File: src/rtl/dec_3_to_8.sv
// Registered binary-to-one-hot (or one-cold) decoder with enable.
// Latency: 1 clk from d_in/e to d_out; d_out is a pure register output.
// Backpressure: none; a new select code is accepted every cycle.
module dec_3_to_8 #(
  parameter int IN_W       = 3,
  parameter int OUT_W      = 1 << IN_W,
  parameter bit ACTIVE_LOW = 1'b0
) (
  input  logic             clk,
  input  logic             rst,
  input  logic [IN_W-1:0]  d_in,
  input  logic             e,
  output logic [OUT_W-1:0] d_out
);

  // Value held while no bit is selected (reset, disabled, out-of-range code).
  localparam logic [OUT_W-1:0] IDLE_VAL = {OUT_W{ACTIVE_LOW}};

  logic [OUT_W-1:0] hot;
  logic [OUT_W-1:0] dec_d;
  logic [OUT_W-1:0] dec_q;

  // One-hot decode over the full select width; codes >= OUT_W match no bit.
  always_comb begin
    hot = '0;
    for (int k = 0; k < OUT_W; k++) begin
      hot[k] = e && (32'(d_in) == k);
    end
    dec_d = ACTIVE_LOW ? ~hot : hot;
  end

  // Output register; reset drives the inactive value immediately.
  always_ff @(posedge clk or posedge rst) begin
    if (rst) begin
      dec_q <= IDLE_VAL;
    end else begin
      dec_q <= dec_d;
    end
  end

  assign d_out = dec_q;

endmodule

File: config.mk
export PLATFORM = asap7
export DESIGN_NAME = dec_3_to_8
export DESIGN_NICKNAME = d
export VERILOG_FILES = /design/src/rtl/dec_3_to_8.sv
export SDC_FILE = /design/constraint.sdc
export NUM_CORES = 1
export LEC_CHECK = 0
export BUFFER_PORTS_ARGS = -buffer_cell BUFx2_ASAP7_75t_R
export CAP_MARGIN = 25
export CORE_AREA = 1 1 5.1 5.3
export CORNER = BC
export DETAILED_ROUTE_END_ITERATION = 12
export DIE_AREA = 0 0 6.1 6.3
export GPL_ROUTABILITY_DRIVEN = 0
export SLEW_MARGIN = 0
export SYNTH_ARGS = -nofsm -noshare
export SYNTH_HDL_FRONTEND = slang
export SYNTH_SLANG_ARGS = --single-unit
File: constraint.sdc
# times in ps, capacitances in fF
create_clock -name clk -period 80 [get_ports clk]
set_input_delay 4 -clock clk [delete_from_list [all_inputs] [get_ports clk]]
set_output_delay 4 -clock clk [all_outputs]
set_load 0.5 [all_outputs]
* Word level (Yosys, flattened, before mapping)
Index checks and enable logic that the tools add are counted.
Word-level totals: register bits after elaboration 8, input bits 6, word-level logic and storage cells 17
Operators by class: equal/unequal tests 7, reduce and logical (&&, ||, !) cells 9
Operator list (count):
- $eq 3x3->1 const B | 4
- $logic_and 1x1->1 | 8
- $eq 3x2->1 const B | 2
- $eq 3x1->1 const B | 1
- $logic_not 3->1 | 1

* Depth between registers and ports, before layout
Gate-level depths: netlist of the first run.
word-level depth 2, depth in mapped cells 2, gate-level depth less buffers 2

* Worst setup path before layout of the first run
Ideal clock, no wire load.
kind input to register, start input port d_in[2], end register dec_q[2] (netlist: d_out[2]), setup time 14.9 ps, arrival 32.3 ps, data required time 65.1 ps, path slack 32.8 ps, stages on the path 2, path buffers 0, cell sequence INVx3 -> AND4x2
Between the ends: cells in the longest elaborated chain, start to end 2
Ends and longest elaborated chain:
- start: declaration | line 11 | input logic [IN_W-1:0] d_in,
- $eq 3x2->1 | line 27 | hot[k] = e && (32'(d_in) == k);
- $logic_and 1x1->1 | line 27
- named net dec_d[2] | line 20 | logic [OUT_W-1:0] dec_d;
- end signal: assignment | line 35 | dec_q <= IDLE_VAL;
- end signal: assignment | line 37 | dec_q <= dec_d;
- end: declaration | line 21 | logic [OUT_W-1:0] dec_q;
The timed path passes the listed nets, and every way through them passes these cells.

* Worst setup path in the final report of the first run
start register dec_q[1] (netlist: d_out[1]), end output port d_out[1]
RTL lines:
- end: declaration | line 13 | output logic [OUT_W-1:0] d_out
No word-level cell between the ends.

==> summary.md, run 1 <==
| Metric | Value |
|---|---|
| Sw Pwr | `about 0.070 mW` |
| Cell count after synthesis | `30` |
| Switching Share | `just under 30%` |
| Post-DP HPWL | `~55 um` |
| Cell Area, Synth | `around 4.6 sq um` |
| CTS tree | `done` |
| M3 Use GR | `under 10%` |
| First-pass GRT wire length | `between 100 and 150 um` |
| Max Root-Sink Buffers | `2` |
| Routed WL per cell | `0.8132 um` |
| Total CTS buffers | `3` |
| Sequential share of power | `around two fifths` |
| Max reg flops | `8` |
| PwrDens | `30460 mW/mm^2` |
| Layout cell share with drive strength beyond 1 | `a little over half` |
| Pins Over Slew Limit | `0` |
| Req. time, crit path | `around 76 ps` |
| Final setup fails | `8` |
| Synth cell count leaders | `INVx1 (9), DFFASRHQNx1 (8), AND4x2 (5)` |
| M4 usage | `under 10%` |
| Buffers on Ports | `13` |
| Post-route setup slack | `-8.531 ps` |
| Peak VDD IR | `between 5 and 6 mV` |
| Grt ovf | `0` |
| Setup crit end kind | `output pin` |
| Flops & latches, synth | `8` |
| Failing checks | `negative setup slack` |
| Async SR Flop Fraction | `100.0%` |
| Cell taking the most area after synthesis | `DFFASRHQNx1` |
| Final Net Count | `69` |
| Filler cells | `86` |
| Post-DRT Antenna Nets | `0` |
| Post-synth top flop | `DFFASRHQNx1` |
| Gr usage total | `2.816%` |
| Setup bufs post-CTS | `0` |
| Final hold vios | `0` |
| Fin crit share | `110.7%` |
| Dpl cells | `80` |
| Leakage | `3.200 nW` |
| Worst-margin pin slew | `47.70 ps` |
| Clock Tree Root | `BUFx2` |
| Core Box Area | `about 16 sq um` |
| RSZ-0062 raised after global routing | `yes` |
| FF/Latch Area | `3.033 sq um` |
| Largest net degree at the start of global routing | `9` |
| Crit Path Max Fanout | `1` |
| Setup TNS | `-64.90 ps` |
| Die X | `6.100 um` |
| Worst EP arrival | `85 ps` |
| Count leader, synth | `INVx1` |
| H-tree levels | `1` |
| Min cycle time layout | `88.53 ps` |
| Clock share of power | `41.3%` |
| Reg clk slew, reported paths | `11 ps` |
| Multi-input logic area | `0.9477 sq um` |
| Status | `finished with violations` |
| Post-Layout Cell Count | `91` |
| Rel. slew slack | `between 80% and 90%` |
| Synth-to-layout area growth | `66.15%` |
| Die height | `about 6.3 um` |
| Via count | `between 300 and 400` |
| Yosys cell types | `9` |
| Drt drc | `0` |
| Vias in the first global route | `about 350` |
| DR iter-0 viols | `17` |
| Yosys warns | `1` |
| Pint | `0.1637 mW` |
| Crit Path Class | `flip-flop to output pin` |
| GRT M2 Usage | `3.846%` |
| Largest cells by area after synthesis | `DFFASRHQNx1 (66%), AND4x2 (13%), INVx1 (8.5%), AND3x1 (3.8%), INVx2 (2.5%)` |
| DP Area | `6.736 sq um` |
| Startpoint Class | `flip-flop` |
| Rows | `15` |
| Antenna Cells | `0` |
| CTS Sinks | `8` |
| Max Fclk | `11.30 GHz` |
| DR vias/cell | `between 3 and 4` |
| Final core occ | `46.67%` |
| Comb power frac | `18.1%` |
| HP Class | `primary input to flip-flop` |
| Post-synth top area share | `between 60% and 70%` |
| Detailed Route WL | `roughly 74 um` |
| Io pins | `14` |
| Pre-Repair DR Iteration Count | `4` |
| Die ar. | `38.43 sq um` |
| Seq/Total Area, Yosys | `65.82%` |
| Max Cap Violations | `0` |
| Initial Util | `28.09%` |
| Syn Area/Cell | `0.1536 sq um` |
| Grt peak-use layer | `M3` |
| Post-route design area | `7.655 sq um` |
-- worst max-delay path, stage by stage (launching register included) --
cell         delay, ps
DFFASRHQNx1         38
INVx1                7
BUFx3               12
-- placed cells by master, fill, tap and decap left out --
cell and instances:
INVx3 1, AND3x1 2, INVx1 9, NOR2x1 1
AND4x1 1, AND4x2 5, BUFx2 16, DFFASRHQNx1 8
INVx2 2, TIEHIx1 8, BUFx3 8
-- per-layer routing --
metal / vias to the layer above / wire length (um) / share of wire [%]
M3: 19 / 37 / 50
M1: 145 / - / -
M5: 0 / 7 / 9.5
M6: 0 / 0 / 0
M7: - / 0 / 0
M4: 9 / 11 / 15
M2: 161 / 18 / 24
-- power groups by stage --
stage	clock (mW)	sequential, mW	combinational, mW
after detailed placement	0	0.0965	0.0331
after global routing	0.104	0.0946	0.0445
after global placement	0	0.0965	0.0330
final	0.0963	0.0946	0.0423
after CTS	0.0990	0.0946	0.0420
after floorplan	0	0.0964	0.0155
-- final timing paths --
path,from,end,cells after the start,slack (ps)
worst max-delay path,d_out[1],d_out[1],2,-9
max in group asynchronous,rst,d_out[3],4,60
worst min-delay path,e,d_out[0],3,6
min in group asynchronous,rst,d_out[0],4,10
-- cells by family (layout without fill, tap and decap cells) --
| kind of cell | after synthesis | count (layout) | synth area share, % |
|---|---|---|---|
| flops | 8 | 8 | 65.82 |
| buf+inv | 12 | 36 | 12.66 |
| simple gates | 9 | 9 | 20.57 |
| other cells | 1 | 8 | 0.9494 |
-- metrics by stage --
| step | power (mW) | worst slack (ps) | hold WS (ps) |
|---|---|---|---|
| floorplan | 0.1120 | 32.79 | 1.268 |
| CTS | 0.2356 | -9.676 | 5.367 |
| detailed placement | 0.1296 | 10.28 | 13.54 |
| finish | 0.2332 | -8.531 | 6.220 |
| global route | 0.2429 | -13.49 | 5.587 |
| global placement | 0.1295 | 10.91 | 13.07 |
-- timing repair --
| action | 4_1_cts | 5_1_grt |
|---|---|---|
| endpoints found under the setup margin | 8 | 8 |
| gates resized for setup | 8 | 0 |
| hold endpoints to repair | 16 | 0 |
| hold buffers | 8 | 0 |
-- area by class of cell --
cell class / count / area share (%)
repair buffers: 21 / 21.52
multi-input cells: 9 / 12.38
well taps: 30 / 11.43
clock buffers: 3 / 2.857
tie cells: 8 / 4.571
flip-flops and latches: 8 / 39.62
inverters: 12 / 7.619
Note: power is estimated with default switching activity, not from simulation.
==> run 2: changes to the inputs <==
ABC_AREA = 1   (was unset)
==> run 2 against run 1 <==
Net effect:
- the run still ends with negative setup slack unresolved
- sequential power about the same
- sequential share of layout area down 2.3 points
- global-route usage up 0.14 points
- routed wire length down 9.5%
- cell count up 4.4%
- non-clock buffer count down 1
- flip-flop and latch count unchanged
- power up 2.8%
- cell area up 6.1%
- clock power down 0.5%
- critical path type unchanged
==> summary.md, run 2 <==
| Metric | Value |
|---|---|
| DR iter-0 viols | `0 (was 17)` |
| DR vias/cell | `3.400 (was 3.670)` |
| Synth cell count leaders | `INVx1 (9), DFFASRHQNx1 (8), NOR2x1 (7) (was INVx1 (9), DFFASRHQNx1 (8), AND4x2 (5))` |
| Cell count after synthesis | `35 (was 30)` |
| Yosys warns | `1 (unchanged)` |
| First-pass GRT wire length | `136 um (was 123 um)` |
| Cell taking the most area after synthesis | `DFFASRHQNx1 (unchanged)` |
| Core Box Area | `16.40 sq um (unchanged)` |
| Io pins | `14 (unchanged)` |
| Die X | `6.100 um (unchanged)` |
| RSZ-0062 raised after global routing | `yes (unchanged)` |
| Fin crit share | `111.2% (was 110.7%)` |
| Count leader, synth | `INVx1 (unchanged)` |
| Rows | `15 (unchanged)` |
| Largest net degree at the start of global routing | `9 (unchanged)` |
| M3 Use GR | `5.207% (was 4.963%)` |
| Commonest cells after routing, fill and taps aside | `BUFx2 (15), INVx1 (9), DFFASRHQNx1 (8), TIEHIx1 (8), BUFx3 (8) (was BUFx2 (16), INVx1 (9), DFFASRHQNx1 (8), TIEHIx1 (8), BUFx3 (8))` |
| Largest family of logic cells by synthesized area | `simple AND/OR/NAND/NOR gates (unchanged)` |
| Startpoint Class | `flip-flop (unchanged)` |
| Crit Path Max Fanout | `1 (unchanged)` |
| GRT M2 Usage | `4.574% (was 3.846%)` |
| Synth-to-layout area growth | `57.78% (was 66.15%)` |
| HP Class | `primary input to flip-flop (unchanged)` |
| Dpl cells | `85 (was 80)` |
| Final setup fails | `8 (unchanged)` |
| Gr usage total | `2.951% (was 2.816%)` |
| CTS Sinks | `8 (unchanged)` |
| Reg clk slew, reported paths | `10 ps (was 11 ps)` |
| Slowest stage cell, crit path | `DFFASRHQNx1 (unchanged)` |
| Leakage | `3.439 nW (was 3.200 nW)` |
| Largest cells by area after synthesis | `DFFASRHQNx1 (59%), NOR2x1 (12%), NAND2x2 (8.5%), INVx1 (7.6%), NAND2x1 (5.1%) (was DFFASRHQNx1 (66%), AND4x2 (13%), INVx1 (8.5%), AND3x1 (3.8%), INVx2 (2.5%))` |
| Crit Path Class | `flip-flop to output pin (unchanged)` |
| Compound-Gate Fraction of Synth Area | `0% (unchanged)` |
| Post-route setup slack | `-8.937 ps (was -8.531 ps)` |
| Antenna Cells | `0 (unchanged)` |
| Xor and xnor fraction of the mapped netlist area | `0% (unchanged)` |
| Yosys cell types | `8 (was 9)` |
| Die height | `6.300 um (unchanged)` |
| Async SR Flop Fraction | `100.0% (unchanged)` |
| Total CTS buffers | `3 (unchanged)` |
| Grt ovf | `0 (unchanged)` |
| CTS tree | `done (unchanged)` |
| H-tree levels | `1 (unchanged)` |
| Max Cap Violations | `0 (unchanged)` |
| Layout cell share with drive strength beyond 1 | `46.15% (was 52.46%)` |
| Initial Util | `31.38% (was 28.09%)` |
| Post-synth top flop | `DFFASRHQNx1 (unchanged)` |
| Post-DRT Antenna Nets | `0 (unchanged)` |
| Final Net Count | `73 (was 69)` |
| Pre-Repair DR Iteration Count | `1 (was 4)` |
| Failing checks | `negative setup slack (unchanged)` |
| Post-DP HPWL | `56.70 um (was 54.80 um)` |
| Post-Layout Cell Count | `95 (was 91)` |
| Setup crit end kind | `output pin (unchanged)` |
| Min cycle time layout | `88.94 ps (was 88.53 ps)` |
| Drt drc | `0 (unchanged)` |
| Grt peak-use layer | `M3 (unchanged)` |
| M4 usage | `2.064% (unchanged)` |
| Pins Over Slew Limit | `0 (unchanged)` |
| Req. time, crit path | `76 ps (about the same)` |
| Detailed Route WL | `67 um (was 74 um)` |
| CP Cell Sequence | `INVx1 -> BUFx3 (unchanged)` |
| Peak VDD IR | `6.807 mV (was 5.348 mV)` |
| PwrDens | `29520 mW/mm^2 (was 30460 mW/mm^2)` |
| Setup bufs post-CTS | `0 (unchanged)` |
| Vias in the first global route | `352 (unchanged)` |
| Buffers on Ports | `13 (unchanged)` |
| Rel. slew slack | `85.66% (was 85.10%)` |
| Worst-margin pin slew | `45.90 ps (was 47.70 ps)` |
| Status | `finished with violations (unchanged)` |
| Syn Area/Cell | `0.1471 sq um (was 0.1536 sq um)` |
| Area share of fa/ha/maj cells after synthesis | `0% (unchanged)` |
| Cell Area, Synth | `5.147 sq um (was 4.607 sq um)` |
| Critical Path Max Stage Delay | `38 ps (about the same)` |
| Max reg flops | `8 (unchanged)` |
| Final hold vios | `0 (unchanged)` |
| Post-synth top area share | `58.92% (was 65.82%)` |
| Max Root-Sink Buffers | `2 (unchanged)` |
| Max Fclk | `11.24 GHz (was 11.30 GHz)` |
| Seq/Total Area, Yosys | `58.92% (was 65.82%)` |
| Routed WL per cell | `0.7053 um (was 0.8132 um)` |
| Worst EP arrival | `85 ps (about the same)` |
| Die ar. | `38.43 sq um (unchanged)` |
| Simple-gate share of the synthesized area | `28.33% (was 20.57%)` |
| Clock Tree Root | `BUFx2 (unchanged)` |
| Final core occ | `49.51% (was 46.67%)` |
| Flops & latches, synth | `8 (unchanged)` |
| Via count | `323 (was 334)` |
| Leading cell type in the layout, fill and taps excluded | `BUFx2 (unchanged)` |
[run 2: cells by family (layout without fill, tap and decap cells)]
kind of cell           count (synthesis)  after routing
other                                  1              8
buffers and inverters                 12             35
and+or+nand+nor                       14             14
DFF                                    8              8
[run 2: path summary, 6_finish.rpt]
check / startpoint / to / slack [ps] / cells after the start
worst max-delay path: d_out[1] / d_out[1] / -9 / 2
worst min-delay path: d_in[1] / d_out[0] / 9 / 5
max in group asynchronous: rst / d_out[0] / 60 / 4
min in group asynchronous: rst / d_out[7] / 10 / 4
[run 2: what timing repair did]
| item | in CTS | in global routing |
|---|---|---|
| endpoints found under the hold margin | 15 | 1 |
| setup endpoints to repair | 8 | 8 |
| hold buffers | 6 | 1 |
| gates resized for setup | 8 | 0 |
[run 2: through the flow]
step | setup WS [ps] | hold slack (ps) | instance area, sq um | setup TNS, ps | total power [mW]
after floorplan | 34.49 | 1.268 | 5.453 | 0 | 0.1215
after global placement | 17.32 | 12.87 | 7.275 | 0 | 0.1376
after detailed placement | 16.96 | 13.06 | 7.275 | 0 | 0.1379
after CTS | -9.483 | 0.2380 | 8.048 | -72.98 | 0.2418
after global routing | -14.59 | 9.835 | 8.121 | -102.6 | 0.2523
final | -8.937 | 9.304 | 8.121 | -66.98 | 0.2397
[run 2: layer usage]
metal / routed length (um) / vias to the layer above
M7: 0 / -
M6: 0 / 0
M5: 4 / 0
M4: 10 / 8
M3: 31 / 21
M2: 20 / 150
M1: - / 144
[run 2: cell type report]
type	count	area, sq um
Fill cell	107	8.281
Sequential cell	8	3.033
Timing Repair Buffer	20	1.575
Multi-Input combinational cell	14	1.458
Tap cell	30	0.8748
Inverter	12	0.6124
Tie cell	8	0.3499
Clock buffer	3	0.2187
[run 2: report_power, final]
group / total (mW) / switching, mW / internal, mW
Clock: 0.0958 / 0.0457 / 0.0500
Sequential: 0.0946 / 0.00106 / 0.0936
Combinational: 0.0493 / 0.0285 / 0.0208
Total: 0.240 / 0.0753 / 0.164
[run 2: worst max-delay path, delay by kind of cell, from the launching register on]
| family | cells | cell delay, ps |
|---|---|---|
| buffers and inverters | 2 | 20 |
| flip-flops | 1 | 38 |
